--- config.mk ---
export PLATFORM = ihp-sg13g2
export DESIGN_NAME = ps2_keycode_rx
export DESIGN_NICKNAME = d
export VERILOG_FILES = /design/src/rtl/ps2_keycode_rx.sv
export SDC_FILE = /design/constraint.sdc
export NUM_CORES = 1
export LEC_CHECK = 0
export ABC_AREA = 1
export BUFFER_PORTS_ARGS = -buffer_cell sg13g2_buf_2
export CAP_MARGIN = 15
export CORE_MARGIN = 24
export CORE_UTILIZATION = 59
export DETAILED_ROUTE_END_ITERATION = 8
export GPL_TIMING_DRIVEN = 0
export PLACE_DENSITY = 0.81
export SYNTH_ARGS = -nofsm -noshare
export SYNTH_HDL_FRONTEND = slang
export SYNTH_SLANG_ARGS = --single-unit
--- constraint.sdc ---
create_clock -name Clk -period 1.3 [get_ports Clk]
set_input_delay 0.26 -clock Clk [delete_from_list [all_inputs] [get_ports Clk]]
set_output_delay 0.26 -clock Clk [all_outputs]
set_load 0.03 [all_outputs]
--- src/rtl/ps2_keycode_rx.sv ---
// rtl/ps2_keycode_rx.sv - PS/2 set-2 receiver with E0/F0 prefix tracking and HID keycode output
//
// Ports:
//   Clk        - system clock
//   Reset_n    - asynchronous active-low reset
//   PS2_CLK    - raw PS/2 clock pin (asynchronous, idle high)
//   PS2_DAT    - raw PS/2 data pin (asynchronous)
//   keycode    - HID code of the currently held mapped key, 0x00 when none
//   scan_valid - one-cycle pulse, a frame passed start/parity/stop checks
//   scan_code  - data byte of the last good frame
//   parity_err - one-cycle pulse, parity check failed
//   frame_err  - one-cycle pulse, bad start bit, bad stop bit or inter-edge timeout

module ps2_keycode_rx #(
    parameter int CLK_HZ     = 50000000,
    parameter int TIMEOUT_US = 200
) (
    input  logic       Clk,
    input  logic       Reset_n,
    input  logic       PS2_CLK,
    input  logic       PS2_DAT,
    output logic [7:0] keycode,
    output logic       scan_valid,
    output logic [7:0] scan_code,
    output logic       parity_err,
    output logic       frame_err
);

    localparam int TIMEOUT_CYC = (CLK_HZ / 1000000) * TIMEOUT_US;
    localparam int TMO_W       = $clog2(TIMEOUT_CYC + 1);
    localparam logic [TMO_W-1:0] TMO_LAST = TMO_W'(TIMEOUT_CYC - 1);

    typedef enum logic [1:0] {
        ST_IDLE,
        ST_DATA,
        ST_PARITY,
        ST_STOP
    } state_t;

    // Input conditioning: two-flop synchronizers preset to the idle level
    logic clk_s1, clk_s2, clk_prev;
    logic dat_s1, dat_s2;

    // Falling-edge strobe and the data bit captured with it, registered so
    // the frame FSM sees a clean one-cycle event.
    logic fall_q;
    logic dat_q;

    always_ff @(posedge Clk or negedge Reset_n) begin
        if (!Reset_n) begin
            clk_s1   <= 1'b1;
            clk_s2   <= 1'b1;
            clk_prev <= 1'b1;
            dat_s1   <= 1'b1;
            dat_s2   <= 1'b1;
            fall_q   <= 1'b0;
            dat_q    <= 1'b0;
        end else begin
            clk_s1   <= PS2_CLK;
            clk_s2   <= clk_s1;
            clk_prev <= clk_s2;
            dat_s1   <= PS2_DAT;
            dat_s2   <= dat_s1;
            fall_q   <= clk_prev & ~clk_s2;
            dat_q    <= dat_s2;
        end
    end

    // Frame FSM
    state_t           state, state_n;
    logic [2:0]       bit_cnt, bit_cnt_n;
    logic [7:0]       shift, shift_n;
    logic             par_bit, par_bit_n;
    logic [TMO_W-1:0] tmo_cnt, tmo_cnt_n;
    logic             valid_n, perr_n, ferr_n;
    logic [7:0]       code_n;
    logic             tmo_hit;

    always_ff @(posedge Clk or negedge Reset_n) begin
        if (!Reset_n) begin
            state      <= ST_IDLE;
            bit_cnt    <= 3'd0;
            shift      <= 8'h00;
            par_bit    <= 1'b0;
            tmo_cnt    <= '0;
            scan_valid <= 1'b0;
            parity_err <= 1'b0;
            frame_err  <= 1'b0;
            scan_code  <= 8'h00;
        end else begin
            state      <= state_n;
            bit_cnt    <= bit_cnt_n;
            shift      <= shift_n;
            par_bit    <= par_bit_n;
            tmo_cnt    <= tmo_cnt_n;
            scan_valid <= valid_n;
            parity_err <= perr_n;
            frame_err  <= ferr_n;
            scan_code  <= code_n;
        end
    end

    always_comb begin
        state_n   = state;
        bit_cnt_n = bit_cnt;
        shift_n   = shift;
        par_bit_n = par_bit;
        valid_n   = 1'b0;
        perr_n    = 1'b0;
        ferr_n    = 1'b0;
        code_n    = scan_code;

        // An edge in the same cycle restarts the gap count, so it wins over timeout
        tmo_hit = (state != ST_IDLE) && !fall_q && (tmo_cnt == TMO_LAST);

        if (state == ST_IDLE || fall_q) begin
            tmo_cnt_n = '0;
        end else begin
            tmo_cnt_n = tmo_cnt + TMO_W'(1);
        end

        case (state)
            ST_IDLE: begin
                if (fall_q) begin
                    if (!dat_q) begin
                        state_n   = ST_DATA;
                        bit_cnt_n = 3'd0;
                    end else begin
                        ferr_n = 1'b1;
                    end
                end
            end
            ST_DATA: begin
                if (fall_q) begin
                    shift_n = {dat_q, shift[7:1]};
                    if (bit_cnt == 3'd7) begin
                        state_n = ST_PARITY;
                    end else begin
                        bit_cnt_n = bit_cnt + 3'd1;
                    end
                end
            end
            ST_PARITY: begin
                if (fall_q) begin
                    par_bit_n = dat_q;
                    state_n   = ST_STOP;
                end
            end
            ST_STOP: begin
                if (fall_q) begin
                    state_n = ST_IDLE;
                    if (!dat_q) begin
                        ferr_n = 1'b1;
                    end else if (^{shift, par_bit} == 1'b0) begin
                        perr_n = 1'b1;
                    end else begin
                        valid_n = 1'b1;
                        code_n  = shift;
                    end
                end
            end
            default: begin
                state_n = ST_IDLE;
            end
        endcase

        if (tmo_hit) begin
            state_n = ST_IDLE;
            ferr_n  = 1'b1;
        end
    end

    // Scancode decoder
    logic       ext, brk;
    logic       map_hit;
    logic [7:0] map_hid;

    always_comb begin
        map_hit = 1'b1;
        map_hid = 8'h00;
        case ({ext, scan_code})
            9'h0_1C: map_hid = 8'h04;
            9'h0_23: map_hid = 8'h07;
            9'h0_1D: map_hid = 8'h1A;
            9'h0_1B: map_hid = 8'h16;
            9'h0_29: map_hid = 8'h2C;
            9'h0_5A: map_hid = 8'h28;
            9'h1_75: map_hid = 8'h52;
            9'h1_72: map_hid = 8'h51;
            9'h1_6B: map_hid = 8'h50;
            9'h1_74: map_hid = 8'h4F;
            default: map_hit = 1'b0;
        endcase
    end

    always_ff @(posedge Clk or negedge Reset_n) begin
        if (!Reset_n) begin
            ext     <= 1'b0;
            brk     <= 1'b0;
            keycode <= 8'h00;
        end else if (scan_valid) begin
            if (scan_code == 8'hE0) begin
                ext <= 1'b1;
            end else if (scan_code == 8'hF0) begin
                brk <= 1'b1;
            end else begin
                if (map_hit) begin
                    if (brk) begin
                        // Releasing an older key must not clear a newer held one
                        if (keycode == map_hid) begin
                            keycode <= 8'h00;
                        end
                    end else begin
                        keycode <= map_hid;
                    end
                end
                ext <= 1'b0;
                brk <= 1'b0;
            end
        end
    end

endmodule

==> results_dict.tcl, run 1 <==
set metrics [dict create \
    status "complete, but fails checks" \
    violations "setup timing" \
    wl_um 8640 \
    antenna_cells 0 \
    rr_worst_depth 15 \
    grt_usage_pct 5.67 \
    place.port_buffers 21 \
    fp.dieW_um 141 \
    fin_total_pwr_w 0.00480 \
    final_common_cell "nand2_1" \
    synthTopCellsByArea "dfrbpq_1 52%, nand2_1 9.3%, nor2_1 6.5%, inv_1 4.3%, o21ai_1 4.0%" \
    ys_types 26 \
    clk_latency_ns 0.23 \
    h-tree-depth 3 \
    finalHoldViolations 0 \
    period_needed_ns 1.45 \
    fin_crit_sh_pct 112 \
    tns_ns -0.994 \
    syn_inst 347 \
    crit_arrival_ns 1.57 \
    final_nets 432 \
    hold-path-cell-count 2 \
    power.leakage_nw 190 \
    first_global_vias 2249 \
    power_frac_seq_pct 62.0 \
    ys_seq_elements 55 \
    die_area_um2 20000 \
    hold_buffers 0 \
    routed-via-count 2429 \
    hold_start "PS2_DAT" \
    postRouteAntennaNets 0 \
    fillers 384 \
    drv_fanout 0 \
    internal_power_w 0.00354 \
    synth_area_um2 5160 \
    place_area_um2 5440 \
    clock-skew-final_ns 0.00317 \
    crit_path_end_kind "register" \
    r2r_start "ext" \
    switching_share_pct 26.2 \
    worstPathRequired_ns 1.42 \
    path_max_fanout 8 \
    tap_cells 0 \
    hold_end "dat_s1" \
    gp_congestion 0.497 \
    seq_area_um2 2720 \
    cts_tree "built" \
    rsz0062_at_grt "yes" \
    cts_root_buf "buf_4" \
    switching_power_w 0.00126 \
    grt-ovfl-total 0 \
    ir_drop_mv 5.72 \
    vias_per_cell 5.69 \
    first_pass_iters 4 \
    grt_max_degree 9 \
    power_density_nw_per_um2 805 \
    worst_slew_pin_slew_ns 0.243 \
    core-area_um2 8450 \
    yosysTopAreaCellShare_pct 52.3 \
    grt_first_pass_wirelength_um 12900 \
    layout-drive-gt1-share_pct 23.2 \
    post_drt_wl_per_cell_um 20.2 \
    dieHeight_um 141 \
    drc 0 \
    maxCapViolCount 0 \
    layout_common_cells "58 x nand2_1, 49 x buf_1, 43 x nor2_1, 42 x dfrbpq_1, 40 x inv_1" \
    rows 24 \
    fin_area_um2 5960 \
    drt_iter0_markers 181 \
    setup_slack_ns -0.150 \
    antenna_found_initial 0 \
    clock_power_share_pct 12.5 \
    setup-violations-final 7 \
    rr_endpoint "keycode[3]" \
    numCtsBuffers 9 \
    syn_area_per_cell_um2 14.9 \
    path_clk_slew_ns 0.05 \
    dpl.hpwl_um 6130 \
    drv_slew 0 \
    slew_headroom_pct 90.3 \
    fmax_mhz 690 \
    start_util_pct 61.0 \
    yosysSeqAreaShare_pct 52.3 \
    ctsLongestPathBuffers 2 \
    yosysWarnings 1 \
    multi_input_area_um2 2190 \
    synth_top_cell_by_area "dfrbpq_1" \
    area_delta_synth_final_pct 15.7 \
    combPwrFrac_pct 25.5 \
    critPathKind "register to register" \
    cp-start-kind "register" \
    crit_path_start "ext" \
    ios 23 \
    hold_ws_ns 0.132 \
    rrSetupSlack_ns -0.15 \
    syn-num-nets 351 \
    clock-sinks 55 \
    hold_path.class "input port to register" \
]
power by group through the flow:
| stage | sequential, W | combinational (W) | clock, W |
|---|---|---|---|
| finish | 0.00297 | 0.00123 | 0.000598 |
| global route | 0.00300 | 0.00136 | 0.000676 |
| CTS | 0.00296 | 0.00108 | 0.000615 |
| detailed placement | 0.00297 | 0.00104 | 0 |
| global placement | 0.00297 | 0.000988 | 0 |
| floorplan | 0.00301 | 0.000713 | 0 |
registers in the layout, summed over array words and instances, names as in the netlist, 2 cells and up:
| register | count |
|---|---|
| scan_code | 8 |
| shift | 8 |
| state | 2 |
| bit_cnt | 3 |
| keycode | 7 |
| tmo_cnt | 14 |
cell usage after synthesis:
cell and n:
a21o_1 2, xnor2_1 8, nor3_1 16, a21oi_1 7, inv_1 41, nor3_2 5
nand2_1 66, inv_2 4, nand2_2 17, xor2_1 2, nand4_1 3, buf_2 1
o21ai_1 23, buf_1 3, buf_8 1, nor2b_2 4, inv_4 1, nor4_1 3
nor2b_1 9, dfrbpq_1 55, nor2_1 46, nor2_2 5, tielo 1, nand3_1 18
and2_1 2, nand2b_1 4
per-stage QoR:
step	std cells	utilization (%)	setup slack (ns)
final	427	70.6	-0.150
after global routing	427	70.6	-0.281
after CTS	396	67.1	-0.109
after detailed placement	381	64.4	-0.277
after global placement	368	63.3	-0.0950
after floorplan	347	-	0.0156
per-layer routing:
metal	GRT usage, %	part of all wire [%]	wire (um)
Metal2	14.2	54	4680
Metal3	9.05	42	3660
Metal4	0	3.5	300
Metal5	0	0	0
worst max path at each step:
stage,end,slack (ns),cells after the start
2_1_floorplan,keycode[6],0.02,13
3_3_place_gp,keycode[5],-0.1,11
3_5_place_dp,keycode[3],-0.28,14
4_1_cts,keycode[3],-0.11,14
5_1_grt,keycode[5],-0.28,13
6_report,keycode[3],-0.15,15
critical path, stage by stage (launching register included):
cell,delay (ns)
dfrbpq_2,0.22
buf_16,0.08
buf_1,0.07
nand3_1,0.09
nor2b_1,0.08
nand2_1,0.07
nand3_1,0.08
xnor2_1,0.10
nand2_1,0.06
nor2_1,0.07
nand3_1,0.09
nand2_1,0.07
nand2_2,0.07
buf_1,0.09
nand2_2,0.03
nand2_2,0.05
what timing repair did:
item                                    in CTS  in global routing
resized for setup                           15                 19
pin swaps                                    9                 18
setup buffers                                6                 31
cloned                                       0                  0
endpoints found under the setup margin      14                 25
cell type report:
| cell class | count | area share [%] |
|---|---|---|
| timing repair buffer | 71 | 10.3 |
| clock inverter | 1 | 0.0913 |
| buffer | 4 | 0.517 |
| multi-input combinational | 240 | 36.8 |
| sequential | 55 | 45.6 |
| clock buffer | 9 | 2.19 |
| inverter | 46 | 4.47 |
| tie | 1 | 0.122 |
cell families (layout without fill, tap and decap cells):
family | count (synthesis) | in the layout | synth area share (%)
flip-flops | 55 | 55 | 52.3
buffers and inverters | 51 | 131 | 6.16
other | 1 | 1 | 0.141
AND/OR/NAND/NOR | 198 | 198 | 32.9
XOR/XNOR | 10 | 10 | 2.81
AO/OA/AOI/OAI | 32 | 32 | 5.77
Power figures use the tool's default switching activity.
==> inputs of run 2 (changes only) <==
CORE_MARGIN = unset   (was 24)
CTS_BUF_LIST = sg13g2_buf_16   (was unset)
==> run 2 against run 1 <==
Effect of this change:
- the flow still finishes with violations (setup timing)
- cell count shrank 1.9%
- flip-flop and latch count stayed put
- hold slack improved by 0.064 ns
- sequential share of layout area down 1.8 points
- clock-buffer cell count is the same
- clock skew up 0.0020 ns
- critical endpoint is now keycode[6]
- largest cell class unchanged
- largest power group unchanged
- highest routed layer unchanged
==> results_dict.tcl, run 2 (synthesis gave the netlist of run 1 again) <==
set metrics [dict create \
    fillers 347 \
    vias_per_cell 5.90 \
    numPlacedInstances 381 \
    core-area_um2 8450 \
    grt-ovfl-total 0 \
    first_global_vias 2342 \
    h-tree-depth 3 \
    final_nets 424 \
    place.port_buffers 21 \
    fmax_mhz 687 \
    grt_first_pass_wirelength_um 14100 \
    dieHeight_um 128 \
    layout-drive-gt1-share_pct 26.3 \
    grt_max_degree 9 \
    start_util_pct 61.0 \
    top_register "tmo_cnt" \
    rsz0062_at_grt "yes" \
    cp-start-kind "register" \
    worstPathRequired_ns 1.34 \
    crit_arrival_ns 1.50 \
    clk_latency_ns 0.16 \
    clock-skew-final_ns 0.00517 \
    fp.dieW_um 128 \
    power_density_nw_per_um2 906 \
    maxCapViolCount 0 \
    postRouteAntennaNets 0 \
    ir_drop_mv 9.23 \
    dpl.hpwl_um 6300 \
    pre_cts_ws_ns -0.280 \
    drt_iter0_markers 133 \
    first_pass_iters 4 \
    largest_reg_flops 14 \
    die_area_um2 16500 \
    drv_fanout 0 \
    critPathKind "register to register" \
    violations "setup timing" \
    highest_layer "Metal4" \
    seq_area_um2 2720 \
    antenna_found_initial 0 \
    tap_cells 0 \
    antenna_cells 0 \
    grt_usage_pct 7.60 \
    metal4_wirelength_um 375 \
    setup_slack_ns -0.156 \
    finalHoldViolations 0 \
    worst_slew_pin_slew_ns 0.237 \
    drv_slew 0 \
    post_drt_wl_per_cell_um 21.6 \
    wl_metal3_um 3640 \
    layout_common_cells "53 x nand2_1, 42 x buf_1, 41 x dfrbpq_1, 40 x nor2_1, 39 x inv_1" \
    clock-sinks 55 \
    rows 24 \
    ios 23 \
    utilization_pct 73.6 \
    gp_congestion 0.452 \
    numCtsBuffers 9 \
    final_common_cell "nand2_1" \
    ctsLongestPathBuffers 2 \
    drc 0 \
    wl_um 9070 \
    routed-via-count 2474 \
    status "complete, but fails checks" \
    power.leakage_nw 187 \
    cts_tree "built" \
    cts_root_buf "buf_16" \
    area_delta_synth_final_pct 20.6 \
    multi_input_area_um2 2240 \
    period_needed_ns 1.46 \
    slew_headroom_pct 90.6 \
    wl_metal2_um 5050 \
    fin_crit_sh_pct 112 \
    path_clk_slew_ns 0.02 \
    instances_no_fill 419 \
    place_area_um2 5440 \
    hold_path.class "register to register" \
    crit_path_end_kind "register" \
    path_max_fanout 7 \
    reg_top3 "tmo_cnt x14, scan_code x8, shift x8" \
    setup-violations-final 8 \
    fin_area_um2 6220 \
    hold_ws_ns 0.196 \
]
==> run 2: cell count changes in the layout (fill, tap and decap cells not counted), sizes merged <==
| cell | previous run | this run |
|---|---|---|
| buf | 84 | 76 |
==> run 2: worst max-delay path: stages (launching register included) <==
cell and delay (ns):
dfrbpq_2 0.24, nand2_2 0.10, nor2_2 0.11, nand4_1 0.15, buf_1 0.12, nand4_1 0.05
nand2_1 0.07, nor2_2 0.07, nand3_1 0.09, nand2_1 0.06, nand2_2 0.15, nand2_1 0.08
nand2_1 0.05
==> run 2: routing by layer <==
layer	vias to the layer above	global-route usage, %
Metal1	1288	-
Metal2	1121	20.5
Metal3	65	10.8
Metal4	0	0.375
Metal5	-	0
==> run 2: report_power, final <==
group	internal, W	total, W	switching, W
Clock	0.00101	0.00146	0.000452
Combinational	0.000475	0.00117	0.000692
Sequential	0.00279	0.00301	0.000220
Total	0.00427	0.00563	0.00136
==> run 2: final timing paths <==
kind,from,end,slack [ns],cells past startpoint
max in group asynchronous,Reset_n,shift[7],0.31,4
max,scan_code[1],keycode[6],-0.16,12
min,clk_s1,clk_s2,0.20,0
min in group asynchronous,Reset_n,scan_valid,0.42,2
min reg2reg,clk_s1,clk_s2,0.20,0
max reg2reg,scan_code[1],keycode[6],-0.16,12
==> run 2: final cells by class <==
class,instances,area share [%]
sequential,55,43.7
multi-input combinational,240,35.9
timing repair buffer,63,8.72
clock buffer,9,6.57
inverter,46,4.32
buffer,4,0.496
tie,1,0.117
clock inverter,1,0.0875
==> run 2: through the flow <==
stage          TNS (ns)  power [W]
2_1_floorplan         0    0.00372
3_3_place_gp     -0.622    0.00395
3_5_place_dp      -2.04    0.00403
4_1_cts          -0.510    0.00559
5_1_grt           -1.81    0.00586
6_report         -0.976    0.00563
==> run 2: repair_timing <==
| action | 4_1_cts | 5_1_grt |
|---|---|---|
| pin swaps | 18 | 27 |
| setup buffers | 18 | 12 |
| endpoints found under the hold margin | 0 | 0 |
| gates resized for setup | 22 | 25 |
| hold buffers | 0 | 0 |
| endpoints found under the setup margin | 13 | 24 |
